File: src/rtl/num_disp_scan_if.sv
// Host/pin bundle for num_disp_scan: load strobe, value, blank, and the
// registered segment/anode/index outputs.
interface num_disp_scan_if #(
    parameter int NUM_DIGITS = 4
);
    logic                    load;
    logic [4*NUM_DIGITS-1:0] value_in;
    logic                    blank;
    logic [6:0]              seg_n;
    logic [NUM_DIGITS-1:0]   an_n;
    logic [1:0]              digit_idx;

    modport master (output load, value_in, blank, input  seg_n, an_n, digit_idx);
    modport slave  (input  load, value_in, blank, output seg_n, an_n, digit_idx);
endinterface

File: src/rtl/num_disp_scan.sv
// Multiplexed four-digit hex 7-segment scanner with registered outputs.
// Optional leading-zero blanking is enabled by defining NUM_DISP_LZB_EN.
module num_disp_scan #(
    parameter int NUM_DIGITS  = 4,
    parameter int REFRESH_DIV = 27000
) (
    input  logic           clk,
    input  logic           reset_n,
    num_disp_scan_if.slave disp
);
    localparam int CNT_W = (REFRESH_DIV > 1) ? $clog2(REFRESH_DIV) : 1;

    typedef enum logic [1:0] {DIG0, DIG1, DIG2, DIG3} dig_e;

    logic [4*NUM_DIGITS-1:0] val_q;
    logic [CNT_W-1:0]        cnt;
    dig_e                    idx;
    logic                    tick;
    logic [3:0]              nibble;
    logic                    suppress;

    function automatic logic [6:0] font(input logic [3:0] n);
        logic [6:0] f;
        case (n)
            4'h0: f = 7'h3F;  4'h1: f = 7'h06;  4'h2: f = 7'h5B;  4'h3: f = 7'h4F;
            4'h4: f = 7'h66;  4'h5: f = 7'h6D;  4'h6: f = 7'h7D;  4'h7: f = 7'h07;
            4'h8: f = 7'h7F;  4'h9: f = 7'h6F;  4'hA: f = 7'h77;  4'hB: f = 7'h7C;
            4'hC: f = 7'h39;  4'hD: f = 7'h5E;  4'hE: f = 7'h79;  default: f = 7'h71;
        endcase
        return f;
    endfunction

    assign tick   = (cnt == CNT_W'(REFRESH_DIV - 1));
    assign nibble = val_q[4*idx +: 4];

`ifdef NUM_DISP_LZB_EN
    // A digit goes dark when it and every more-significant nibble are zero.
    assign suppress = (idx != DIG0) && ((val_q >> (4*idx)) == '0);
`else
    assign suppress = 1'b0;
`endif

    // NOTE: all state uses non-blocking assignments so every flop samples
    // pre-edge values; blocking here would chain idx into the outputs early.
    always_ff @(posedge clk or negedge reset_n) begin
        if (!reset_n) begin
            val_q <= '0;
            cnt   <= '0;
        end else begin
            if (disp.load) val_q <= disp.value_in;
            cnt <= tick ? '0 : cnt + 1'b1;
        end
    end

    // Scan ring plus output stage; outputs lag idx by exactly one cycle.
    always_ff @(posedge clk or negedge reset_n) begin
        if (!reset_n) begin
            idx            <= DIG0;
            disp.an_n      <= '1;
            disp.seg_n     <= '1;
            disp.digit_idx <= '0;
        end else begin
            if (tick) begin
                case (idx)
                    DIG0:    idx <= DIG1;
                    DIG1:    idx <= DIG2;
                    DIG2:    idx <= DIG3;
                    default: idx <= DIG0;
                endcase
            end
            disp.digit_idx <= idx;
            if (disp.blank || suppress) begin
                disp.an_n  <= '1;
                disp.seg_n <= '1;
            end else begin
                disp.an_n  <= ~(NUM_DIGITS'(1) << idx);
                disp.seg_n <= ~font(nibble);
            end
        end
    end
endmodule

File: src/flat_wrapper.sv
// flat-port wrapper written by rule: the top's interface ports become plain ports
module num_disp_scan_flat 
#(
    parameter int NUM_DIGITS  = 4,
    parameter int REFRESH_DIV = 27000
)
  (clk, reset_n, disp_load, disp_value_in, disp_blank, disp_seg_n, disp_an_n, disp_digit_idx);
  num_disp_scan_if #(.NUM_DIGITS(NUM_DIGITS)) disp_i ();
  input  logic clk;
  input  logic reset_n;
  input wire logic [$bits(disp_i.load)-1:0] disp_load;
  input wire logic [$bits(disp_i.value_in)-1:0] disp_value_in;
  input wire logic [$bits(disp_i.blank)-1:0] disp_blank;
  output wire logic [$bits(disp_i.seg_n)-1:0] disp_seg_n;
  output wire logic [$bits(disp_i.an_n)-1:0] disp_an_n;
  output wire logic [$bits(disp_i.digit_idx)-1:0] disp_digit_idx;
  assign disp_i.load = disp_load;
  assign disp_i.value_in = disp_value_in;
  assign disp_i.blank = disp_blank;
  assign disp_seg_n = disp_i.seg_n;
  assign disp_an_n = disp_i.an_n;
  assign disp_digit_idx = disp_i.digit_idx;
  num_disp_scan #(.NUM_DIGITS(NUM_DIGITS), .REFRESH_DIV(REFRESH_DIV)) u_core (.clk(clk), .reset_n(reset_n), .disp(disp_i));
endmodule
File: config.mk
export PLATFORM = asap7
export DESIGN_NAME = num_disp_scan_flat
export DESIGN_NICKNAME = d
export VERILOG_FILES = /design/src/rtl/num_disp_scan_if.sv /design/src/rtl/num_disp_scan.sv /design/src/flat_wrapper.sv
export SDC_FILE = /design/constraint.sdc
export NUM_CORES = 1
export LEC_CHECK = 0
export ABC_AREA = 1
export BUFFER_PORTS_ARGS = -buffer_cell BUFx2_ASAP7_75t_R
export CAP_MARGIN = 20
export CORE_MARGIN = 3
export CORE_UTILIZATION = 63
export CORNER = TC
export DETAILED_ROUTE_END_ITERATION = 8
export GPL_TIMING_DRIVEN = 0
export HOLD_SLACK_MARGIN = 12.0
export PLACE_DENSITY = 0.86
export SLEW_MARGIN = 20
export SYNTH_ARGS = -nofsm -noshare
export SYNTH_HDL_FRONTEND = slang
export SYNTH_SLANG_ARGS = --single-unit
File: constraint.sdc
# times in ps, capacitances in fF
create_clock -name clk -period 762 [get_ports clk]
set_input_delay 190.5 -clock clk [delete_from_list [all_inputs] [get_ports clk]]
set_output_delay 190.5 -clock clk [all_outputs]
set_load 5 [all_outputs]
==> impl_results.md, run 1 <==
- Fillers: about 300
- PD cells: 2730 nW/um2
- Worst-path clk slew: 44 ps
- Hold Crit Depth: 0
- Die Width: about 14 um
- CTS Root Cell: BUFx2
- Design Area, Final: 44.1 um2
- Critical path's top delay family: flip-flops
- TritonCTS Sinks: 46
- Rel. slew slack: 0.355
- Hold buffer count at CTS: 0
- Vias per cell: 5.87
- Sequential share of the synthesized area: 0.464
- #FFs+latches synth: 46
- Worst r2r src: u_core.cnt[0]
- Element type at the critical path end: primary output
- Crit path DAT: between 150 and 200 ps
- # Post-CTS Setup Buffers: 0
- Peak VDD IR: approximately 930 uV
- Max-slew violation count: 0
- WL final: about 600 um
- CP Launch Type: flop
- Critical path's largest stage delay: 64 ps
- Worst path cell trace: INVx1 -> BUFx2
- Via count: 2372
- Reg-to-reg setup timing slack: between 400 and 500 ps
- CTS H-tree depth: 2
- Maxcap violations: 0
- Ratio of cells with drive above 1 in the final layout: 0.214
- Core Area: 55.9 um2
- Port bufs: 31
- WP buf/inv: 2
- RSZ-0062 raised after global routing: false
- Commonest cells after routing, fill and taps aside: NOR2x1 (53), DFFASRHQNx1 (46), TIEHIx1 (46)
- Initial core utilization: 0.672
- Full die area: 188 um2
- Ports: 33
- Hold_sp: u_core.cnt[0]
- Tcrit/Tclk final: 0.460
- Cts repair resizes: 0
- # DRC: 0
- CP max-delay cell: DFFASRHQNx1
- Setup violations, final: 0
- CTS tree: built
- Gp weighted congestion: 0.532
- DR WL/cell: ~1.5 um
- Reg-to-reg endpoint: u_core.cnt[13]
- Int Power: between 70 and 80 uW
- Run status: finished clean
- Largest net degree at the start of global routing: 47
- Sequential Power Share: 0.479
- Synth unique cells: 28
- Final hold vios: 0
- Switching part of the total power: 0.353
- Synth Area per Inst: about 0.14 um2
- Post-Synthesis Cells: ~270
- WP data required: 572 ps
- Min Tclk post-route: 351 ps
- Num CTS Buffers: 5
- Final nets: 369
- Placed cell area: 43.3 um2
- Most common cell after layout, fill and taps aside: NOR2x1
- Worst Hold Path EP: u_core.cnt[0]
- CTS max path bufs: 2
- Synth Warn #: 1
- GRT overflow: 0
- Psw: 42.5 uW
- Clk Latency, worst-skew pair: 57 ps
- Layout area overhead: 17.5%
- Hold crit path type: reg -> reg
- Clock Skew: 6.22 ps
- Hpwl dp: just under 500 um
- R2R cell count: 8
- First-pass GRT wire length: 1020 um
- Inserted Diodes: 0
- Total negative slack: 0 ps
- Die Y: 13.7 um
- Vias in the first global route: about 2200
- Maximum clock rate: 2850 MHz
- Initial drt markers: 67
- First-pass detailed-route iteration total: 4
- Post-DRT Antenna Nets: 0
- Post-synthesis cell area: 37.5 um2
- Worst Max-Slew Pin Slew: 207 ps
- Lkg Pwr: 30.6 nW
- Row cnt: 27
- GRT Total Usage: 0.0396
- Clock network power share: 0.314
- Comb pwr share: 0.207
- WS Path Type: reg -> out
- Crit path max fanout: 1
## routing by layer
| layer | wire length [um] | global-route usage |
|---|---|---|
| M5 | 24 | 0.0140 |
| M2 | 245 | 0.0915 |
| M6 | 0 | 0 |
| M3 | 251 | 0.0645 |
| M4 | 79 | 0.0255 |
| M7 | 0 | 0 |
## power by group through the flow
stage / logic (mW) / clock network [mW] / registers (mW)
2_1_floorplan: 0.0192 / 0 / 0.0593
3_3_place_gp: 0.0248 / 0 / 0.0595
3_5_place_dp: 0.0251 / 0 / 0.0596
4_1_cts: 0.0252 / 0.0383 / 0.0577
5_1_grt: 0.0266 / 0.0401 / 0.0579
6_report: 0.0250 / 0.0379 / 0.0577
## sequential cells by signal (all words and copies together) (netlist names)
name and flops:
u_core.val_q 16, u_core.cnt 15, u_core.disp.seg_n 7, u_core.disp.an_n 4, u_core.disp.digit_idx 2, u_core.idx 2
## worst register-to-register path: stages, from the launching register on
cell         delay [ps]
DFFASRHQNx1          78
NOR2x1               23
NAND2x1              22
NOR2x1               30
NAND2x1              28
NOR2x1               37
AND2x2               34
NAND2x1              11
AOI21x1              13
## logic make-up (layout without fill, tap and decap cells)
group,after synthesis,in the layout,share of synthesized area
and+or+nand+nor,104,104,0.256
other,1,46,0.00117
DFF,46,46,0.464
xor gates and xnor gates,9,9,0.0384
buffers and inverters,48,87,0.0784
AOI/OAI and AO/OA,58,58,0.162
## per-stage QoR
step           utilization  total power [mW]  hold WS (ps)  setup WS, ps  instances
2_1_floorplan            -            0.0785          51.0           465        311
3_3_place_gp         0.775            0.0844          52.9           442        396
3_5_place_dp         0.775            0.0847          53.0           440        396
4_1_cts              0.789             0.121          52.5           408        404
5_1_grt              0.789             0.125          54.4           401        404
6_report             0.789             0.120          52.2           411        404
## worst max path at each step
stage,start,end,cells past startpoint
after floorplan,disp_blank,u_core.disp.seg_n[1],4
after global placement,reset_n,u_core.disp.seg_n[3],1
after detailed placement,reset_n,u_core.disp.seg_n[3],1
after CTS,u_core.disp.an_n[3],disp_an_n[3],2
after global routing,u_core.disp.an_n[3],disp_an_n[3],2
final,u_core.disp.an_n[3],disp_an_n[3],2
## cell type report
type | instances | area [um2] | area share
Buffer | 8 | 1.02 | 0.0231
Clock buffer | 6 | 0.569 | 0.0129
Clock inverter | 2 | 0.190 | 0.00430
Inverter | 40 | 1.92 | 0.0436
Multi-Input combinational cell | 171 | 17.1 | 0.388
Sequential cell | 46 | 17.4 | 0.395
Tap cell | 54 | 1.57 | 0.0357
Tie cell | 46 | 2.01 | 0.0456
Timing Repair Buffer | 31 | 2.26 | 0.0512
## synth_stat cells
cell type	count	share of area
NOR2x1	53	0.12
DFFASRHQNx1	46	0.46
INVx1	35	0.041
AO21x1	24	0.056
OAI21x1	20	0.062
NAND2x1	15	0.035
AND3x1	11	0.026
AOI21x1	11	0.034
XOR2x2	8	0.034
OR3x1	7	0.016
AND2x2	5	0.012
AND4x1	4	0.011
BUFx2	4	0.0078
NAND2x2	4	0.016
INVx3	3	0.0058
BUFx6f	2	0.0078
NAND3x1	2	0.0085
OA21x2	2	0.0054
BUFx16f	1	0.0085
BUFx4f	1	0.0031
INVx2	1	0.0016
INVx6	1	0.0031
NOR2x2	1	0.0039
OA22x2	1	0.0039
OR2x2	1	0.0023
OR4x1	1	0.0027
TIEHIx1	1	0.0012
XNOR2x2	1	0.0043
Power figures use the tool's default switching activity.
==> run 2: changes to the inputs <==
Settings changed: CORE_UTILIZATION 63 to 53, PLACE_DENSITY 0.86 to 0.78.
Clock period 762 ps to 290 ps, I/O delays scaled along.
==> impl_results.md, run 2 (synthesis results as in run 1) <==
- Max reg flops: 16 (unchanged)
- Initial core utilization: 0.554 (-0.118)
- Maximum clock rate: between 3000 and 4000 MHz
- Hpwl dp: 485 um (-1.3%)
- RSZ-0062 raised after global routing: false
- Largest Register: u_core.val_q
- Register area: 17.4 um2 (unchanged)
- Place WS: 4.80 ps (-435 ps)
- Crit path max fanout: 10 (+9)
- Num CTS Buffers: 5 (unchanged)
- Die Width: 14.4 um (+5.1%)
- Most common cell after layout, fill and taps aside: NOR2x1
- Clock network power share: 0.322 (+0.008)
- Peak VDD IR: 2050 uV (+120%)
- Crit path DAT: 320 ps (+160 ps)
- Die Y: 14.4 um (+5.1%)
- Hold Crit Depth: 2 (+2)
- Initial drt markers: 91 (+36%)
- Run status: finished clean
- R2R cell count: 10 (+2)
- Vias in the first global route: 2174 (-0.91%)
- Element type at the critical path end: flop
- # DRC: 0 (unchanged)
- Port bufs: 31 (unchanged)
- TritonCTS Sinks: 46 (unchanged)
- Reg-to-reg endpoint: u_core.disp.seg_n[1]
- Worst Max-Slew Pin Slew: 230 ps (+23.0 ps)
- Row cnt: 30 (+11%)
- Ports: 33 (unchanged)
- Commonest cells after routing, fill and taps aside: NOR2x1 (52), DFFASRHQNx1 (46), TIEHIx1 (46)
- Critical path's largest stage delay: 66 ps (+2 ps)
- Worst-path clk slew: 42 ps (-3 ps)
- WP buf/inv: 4 (+2)
- First-pass GRT wire length: 1010 um (-0.98%)
- Lkg Pwr: 31.1 nW (+1.7%)
- Fillers: 383 (+31%)
- Switching part of the total power: 0.327 (-0.0256)
- Maxcap violations: 0 (unchanged)
- Clk Latency, worst-skew pair: 57 ps (about the same)
- PnR worst setup slack: 12.3 ps (-399 ps)
- CP max-delay cell: DFFASRHQNx1
- Final nets: 371 (+0.54%)
- Comb pwr share: 0.204 (-0.003)
- Reg-to-reg setup timing slack: 12 ps (-455 ps)
- CTS tree: built
- WL final: 596 um (-0.67%)
- Max-slew violation count: 0 (unchanged)
- Most used cell along the critical path: NAND2x2
- Vias per cell: 5.58 (-4.9%)
- First-pass detailed-route iteration total: 3 (-1)
- Core Area: 67.8 um2 (+21%)
- Total negative slack: 0 ps (unchanged)
- Multi-input gate area: 17.2 um2 (+0.34%)
- Inserted Diodes: 0 (unchanged)
- DR WL/cell: 1.45 um (-2.6%)
- Int Power: 216 uW (+180%)
- Full die area: 208 um2 (+10%)
- Sequential Power Share: 0.473 (-0.006)
- CTS Root Cell: BUFx2
- WS Path Type: reg -> reg
- Setup violations, final: 0 (unchanged)
- PD cells: 7190 nW/um2 (+160%)
- Biggest regs: u_core.val_q: 16 flops, u_core.cnt: 15 flops, u_core.disp.seg_n: 7 flops
- Post-DRT Antenna Nets: 0 (unchanged)
- Final hold vios: 0 (unchanged)
- Critical path's top delay family: simple AND/OR/NAND/NOR gates
- Worst path cell trace: BUFx6f -> INVx6 -> BUFx16f -> NOR2x1 -> OAI21x1 -> NAND2x2 -> NAND2x2 -> INVx3 -> OR3x1 -> NAND2x2
- Min Tclk post-route: about 280 ps
- Path length in cells of the critical path: 10 (+8)
- Layout area overhead: 18.7%
- Ratio of cells with drive above 1 in the final layout: 0.222 (+0.00731)
- Worst Hold Path EP: u_core.val_q[13]
- Via count: 2300 (-3.0%)
- Wire length on M4: 72 um (-8.9%)
- Worst r2r src: u_core.idx[0]
- GRT overflow: 0 (unchanged)
- Hold_sp: disp_value_in[13]
- Routed wl M3: 259 um (+3.2%)
- GRT Total Usage: 0.0362 (-0.00341)
- Gp weighted congestion: 0.549 (+3.1%)
- CTS max path bufs: 2 (unchanged)
- Psw: 105 uW (+150%)
- Clock Skew: 6.82 ps (+0.601 ps)
- CP Launch Type: flop
- Hold crit path type: in -> reg
- Rel. slew slack: 0.283 (-0.0719)
- M2 wire length: 250 um (+2.0%)
- CTS H-tree depth: 2 (unchanged)
- Largest net degree at the start of global routing: 47 (unchanged)
- WP data required: 333 ps (-239 ps)
- Tcrit/Tclk final: 0.957
-- run 2: worst max-delay path by stage --
| stage | from | to |
|---|---|---|
| finish | u_core.idx[0] | u_core.disp.seg_n[1] |
| global placement | u_core.cnt[0] | u_core.cnt[13] |
| CTS | u_core.cnt[0] | u_core.cnt[13] |
| floorplan | u_core.idx[0] | u_core.disp.seg_n[1] |
| global route | u_core.idx[0] | u_core.disp.seg_n[1] |
| detailed placement | u_core.cnt[0] | u_core.cnt[13] |
-- run 2: metal layers --
| metal | track usage | up-vias | part of all wire |
|---|---|---|---|
| M4 | 0.0261 | 13 | 0.12 |
| M2 | 0.0839 | 1240 | 0.42 |
| M7 | 0 | - | 0 |
| M3 | 0.0586 | 86 | 0.43 |
| M5 | 0.0105 | 0 | 0.023 |
| M1 | - | 961 | - |
| M6 | 0 | 0 | 0 |
-- run 2: power groups by stage --
stage	Clock (mW)	Combinational [mW]	Sequential [mW]
final	0.103	0.0656	0.152
after global routing	0.110	0.0696	0.152
after CTS	0.105	0.0661	0.152
after detailed placement	0	0.0660	0.157
after global placement	0	0.0653	0.157
after floorplan	0	0.0505	0.156
-- run 2: final cells by class --
type	count	share of cell area
Clock buffer	8	0.0183
Tap cell	60	0.0393
Multi-Input combinational cell	171	0.385
Sequential cell	46	0.391
Buffer	8	0.0229
Timing Repair Buffer	33	0.0546
Tie cell	46	0.0451
Inverter	40	0.0432
-- run 2: what timing repair did --
action,in CTS,in global routing
gates resized for setup,0,1
endpoints found under the setup margin,0,4
setup buffers,0,2
hold buffers,0,0
-- run 2: stage by stage --
| stage | power [mW] | instance area, um2 | cells | utilization | hold WS, ps |
|---|---|---|---|---|---|
| detailed placement | 0.223 | 43.5 | 402 | 0.642 | 54.0 |
| global route | 0.332 | 44.6 | 412 | 0.657 | 22.5 |
| finish | 0.321 | 44.6 | 412 | 0.657 | 26.5 |
| global placement | 0.222 | 43.5 | 402 | 0.642 | 52.6 |
| CTS | 0.323 | 44.3 | 410 | 0.654 | 25.4 |
| floorplan | 0.206 | 39.5 | 311 | - | 45.8 |
==> run 3: changes to the inputs <==
Settings changed: CORE_ASPECT_RATIO from default to 1.75.
==> impl_results.md, run 3 (synthesis results as in run 1) <==
- Inserted Diodes: 0 (unchanged)
- Rel. slew slack: 0.343 (+0.0601)
- WS Path Type: reg -> reg
- Reg-to-reg setup timing slack: 13 ps (about the same)
- Max reg flops: 16 (unchanged)
- Hpwl dp: 514 um (+6.0%)
- Most common cell after layout, fill and taps aside: NOR2x1
- CP max-delay cell: DFFASRHQNx1
- Worst r2r src: u_core.idx[0]
- Min Tclk post-route: 277 ps (-0.899 ps)
- DR WL/cell: 1.45 um (+0.51%)
- Crit path DAT: 317 ps (-3 ps)
- Run status: finished clean
- Path length in cells of the critical path: 11 (+1)
- WL final: 631 um (+5.9%)
- WP buf/inv: 5 (+1)
- Worst Max-Slew Pin Slew: 210 ps (-19.2 ps)
- Maxcap violations: 0 (unchanged)
- Commonest cells after routing, fill and taps aside: NOR2x1 (52), DFFASRHQNx1 (46), TIEHIx1 (46)
- Clk Latency, worst-skew pair: 58 ps (about the same)
- R2R cell count: 11 (+1)
- Initial core utilization: 0.550 (-0.00355)
- Critical path's largest stage delay: 63 ps (-3 ps)
- Largest Register: u_core.val_q
- CTS Root Cell: BUFx4
- Crit path max fanout: 10 (unchanged)
- Hold crit path type: in -> reg
- PnR worst setup slack: 13.2 ps (+0.899 ps)
- Full die area: 212 um2 (+1.9%)
- Layout area overhead: 21.1%
- CTS max path bufs: 2 (unchanged)
- GRT overflow: 0 (unchanged)
- Lkg Pwr: 31.3 nW (+0.87%)
- CP Launch Point: u_core.idx[0]
- Biggest regs: u_core.val_q: 16 flops, u_core.cnt: 15 flops, u_core.disp.seg_n: 7 flops
- Critical path's top delay family: buffers and inverters
- Row cnt: 40 (+33%)
- Post-DRT Antenna Nets: 0 (unchanged)
- Vias in the first global route: 2344 (+7.8%)
- Final hold vios: 0 (unchanged)
- Gp weighted congestion: 0.505 (-7.9%)
- PD cells: 7430 nW/um2 (+3.3%)
- Worst path cell trace: BUFx6f -> INVx6 -> BUFx16f -> NOR2x1 -> OAI21x1 -> NAND2x1 -> INVx3 -> OAI21x1 -> BUFx3 -> OAI21x1 -> OAI21x1
- Maximum clock rate: 3610 MHz (+0.32%)
- Ratio of cells with drive above 1 in the final layout: 0.226 (+0.00440)
- RSZ-0062 raised after global routing: false
- Worst Hold Slack: 30.3 ps (+3.80 ps)
- TritonCTS Sinks: 46 (unchanged)
- Tcrit/Tclk final: 0.954 (-0.00310)
- Final nets: 373 (+0.54%)
- Num CTS Buffers: 5 (unchanged)
- # DRC: 0 (unchanged)
- Die Width: 12.4 um (-14%)
- Vias per cell: 5.42 (-3.0%)
- Peak VDD IR: 2370 uV (+16%)
- Reg-to-reg endpoint: u_core.disp.seg_n[3]
- First-pass detailed-route iteration total: 2 (-1)
- Core Area: 68.2 um2 (+0.65%)
- Die Y: 17.1 um (+19%)
- CTS H-tree depth: 2 (unchanged)
- Placed cell area: 44.1 um2 (+1.3%)
- Worst-path clk slew: 26 ps (-16 ps)
- Most used cell along the critical path: OAI21x1
- CTS tree: built
- First-pass GRT wire length: 1080 um (+6.8%)
- Total negative slack: 0 ps (unchanged)
- Max-slew violation count: 0 (unchanged)
- Via count: 2351 (+2.2%)
- Clock Skew: 3.54 ps (-3.28 ps)
- Place WS: 6.60 ps (+1.80 ps)
- Port bufs: 31 (unchanged)
- Largest net degree at the start of global routing: 47 (unchanged)
- WP data required: 330 ps (-2 ps)
- CP Launch Type: flop
- Design Area, Final: 45.5 um2 (+2.0%)
- Setup violations, final: 0 (unchanged)
- Crit path capture: u_core.disp.seg_n[3]
- Initial drt markers: 32 (-65%)
- Element type at the critical path end: flop
- Ports: 33 (unchanged)
- GRT Total Usage: 0.0383 (+0.00205)
run 3: changes by cell type in the layout (fill, tap and decap cells not counted):
cell and change:
BUFx10 -1, BUFx2 -6, BUFx3 +2, BUFx4 +5, BUFx8 +1, INVx5 +1
run 3: where the power goes:
group	total (mW)	switching, mW	internal [mW]
Combinational	0.0684	0.0424	0.0260
Sequential	0.152	0.00660	0.146
Clock	0.118	0.0610	0.0565
Total	0.338	0.110	0.228
run 3: worst register-to-register path, stage delays in order (launching register included):
cell,delay (ps)
DFFASRHQNx1,63
BUFx6f,25
INVx6,11
BUFx16f,22
NOR2x1,13
OAI21x1,12
NAND2x1,27
INVx3,21
OAI21x1,16
BUFx3,25
OAI21x1,10
OAI21x1,13
run 3: repair_timing:
action | 4_1_cts | 5_1_grt
setup buffers | 0 | 4
resized for setup | 0 | 1
endpoints found under the setup margin | 0 | 4
hold buffers | 0 | 0
run 3: cell type report:
class / count / area [um2]
Multi-Input combinational cell: 171 / 17.2
Tie cell: 46 / 2.01
Buffer: 8 / 1.02
Inverter: 40 / 1.92
Fill cell: 378 / 22.8
Sequential cell: 46 / 17.4
Timing Repair Buffer: 35 / 2.61
Clock inverter: 1 / 0.102
Clock buffer: 7 / 0.860
Tap cell: 80 / 2.33
run 3: worst min path at each step:
stage	startpoint	to	slack, ps	cells after the start
6_report	disp_value_in[3]	u_core.val_q[3]	30	2
5_1_grt	disp_value_in[5]	u_core.val_q[5]	27	2
4_1_cts	disp_value_in[3]	u_core.val_q[3]	29	2
3_5_place_dp	u_core.cnt[0]	u_core.cnt[0]	53	0
3_3_place_gp	u_core.cnt[0]	u_core.cnt[0]	52	0
2_1_floorplan	reset_n	u_core.disp.an_n[0]	46	0
run 3: routing by layer:
layer,vias up,wire [um],global-route usage
M7,-,0,0
M6,0,0,0
M5,0,23,0.0129
M4,24,77,0.0248
M3,79,337,0.0833
M2,1283,193,0.0650
M1,965,-,-
run 3: through the flow:
| stage | utilization | power, mW | instances |
|---|---|---|---|
| floorplan | - | 0.206 | 311 |
| global placement | 0.646 | 0.222 | 422 |
| detailed placement | 0.646 | 0.223 | 422 |
| CTS | 0.660 | 0.338 | 430 |
| global route | 0.666 | 0.350 | 434 |
| finish | 0.666 | 0.338 | 434 |
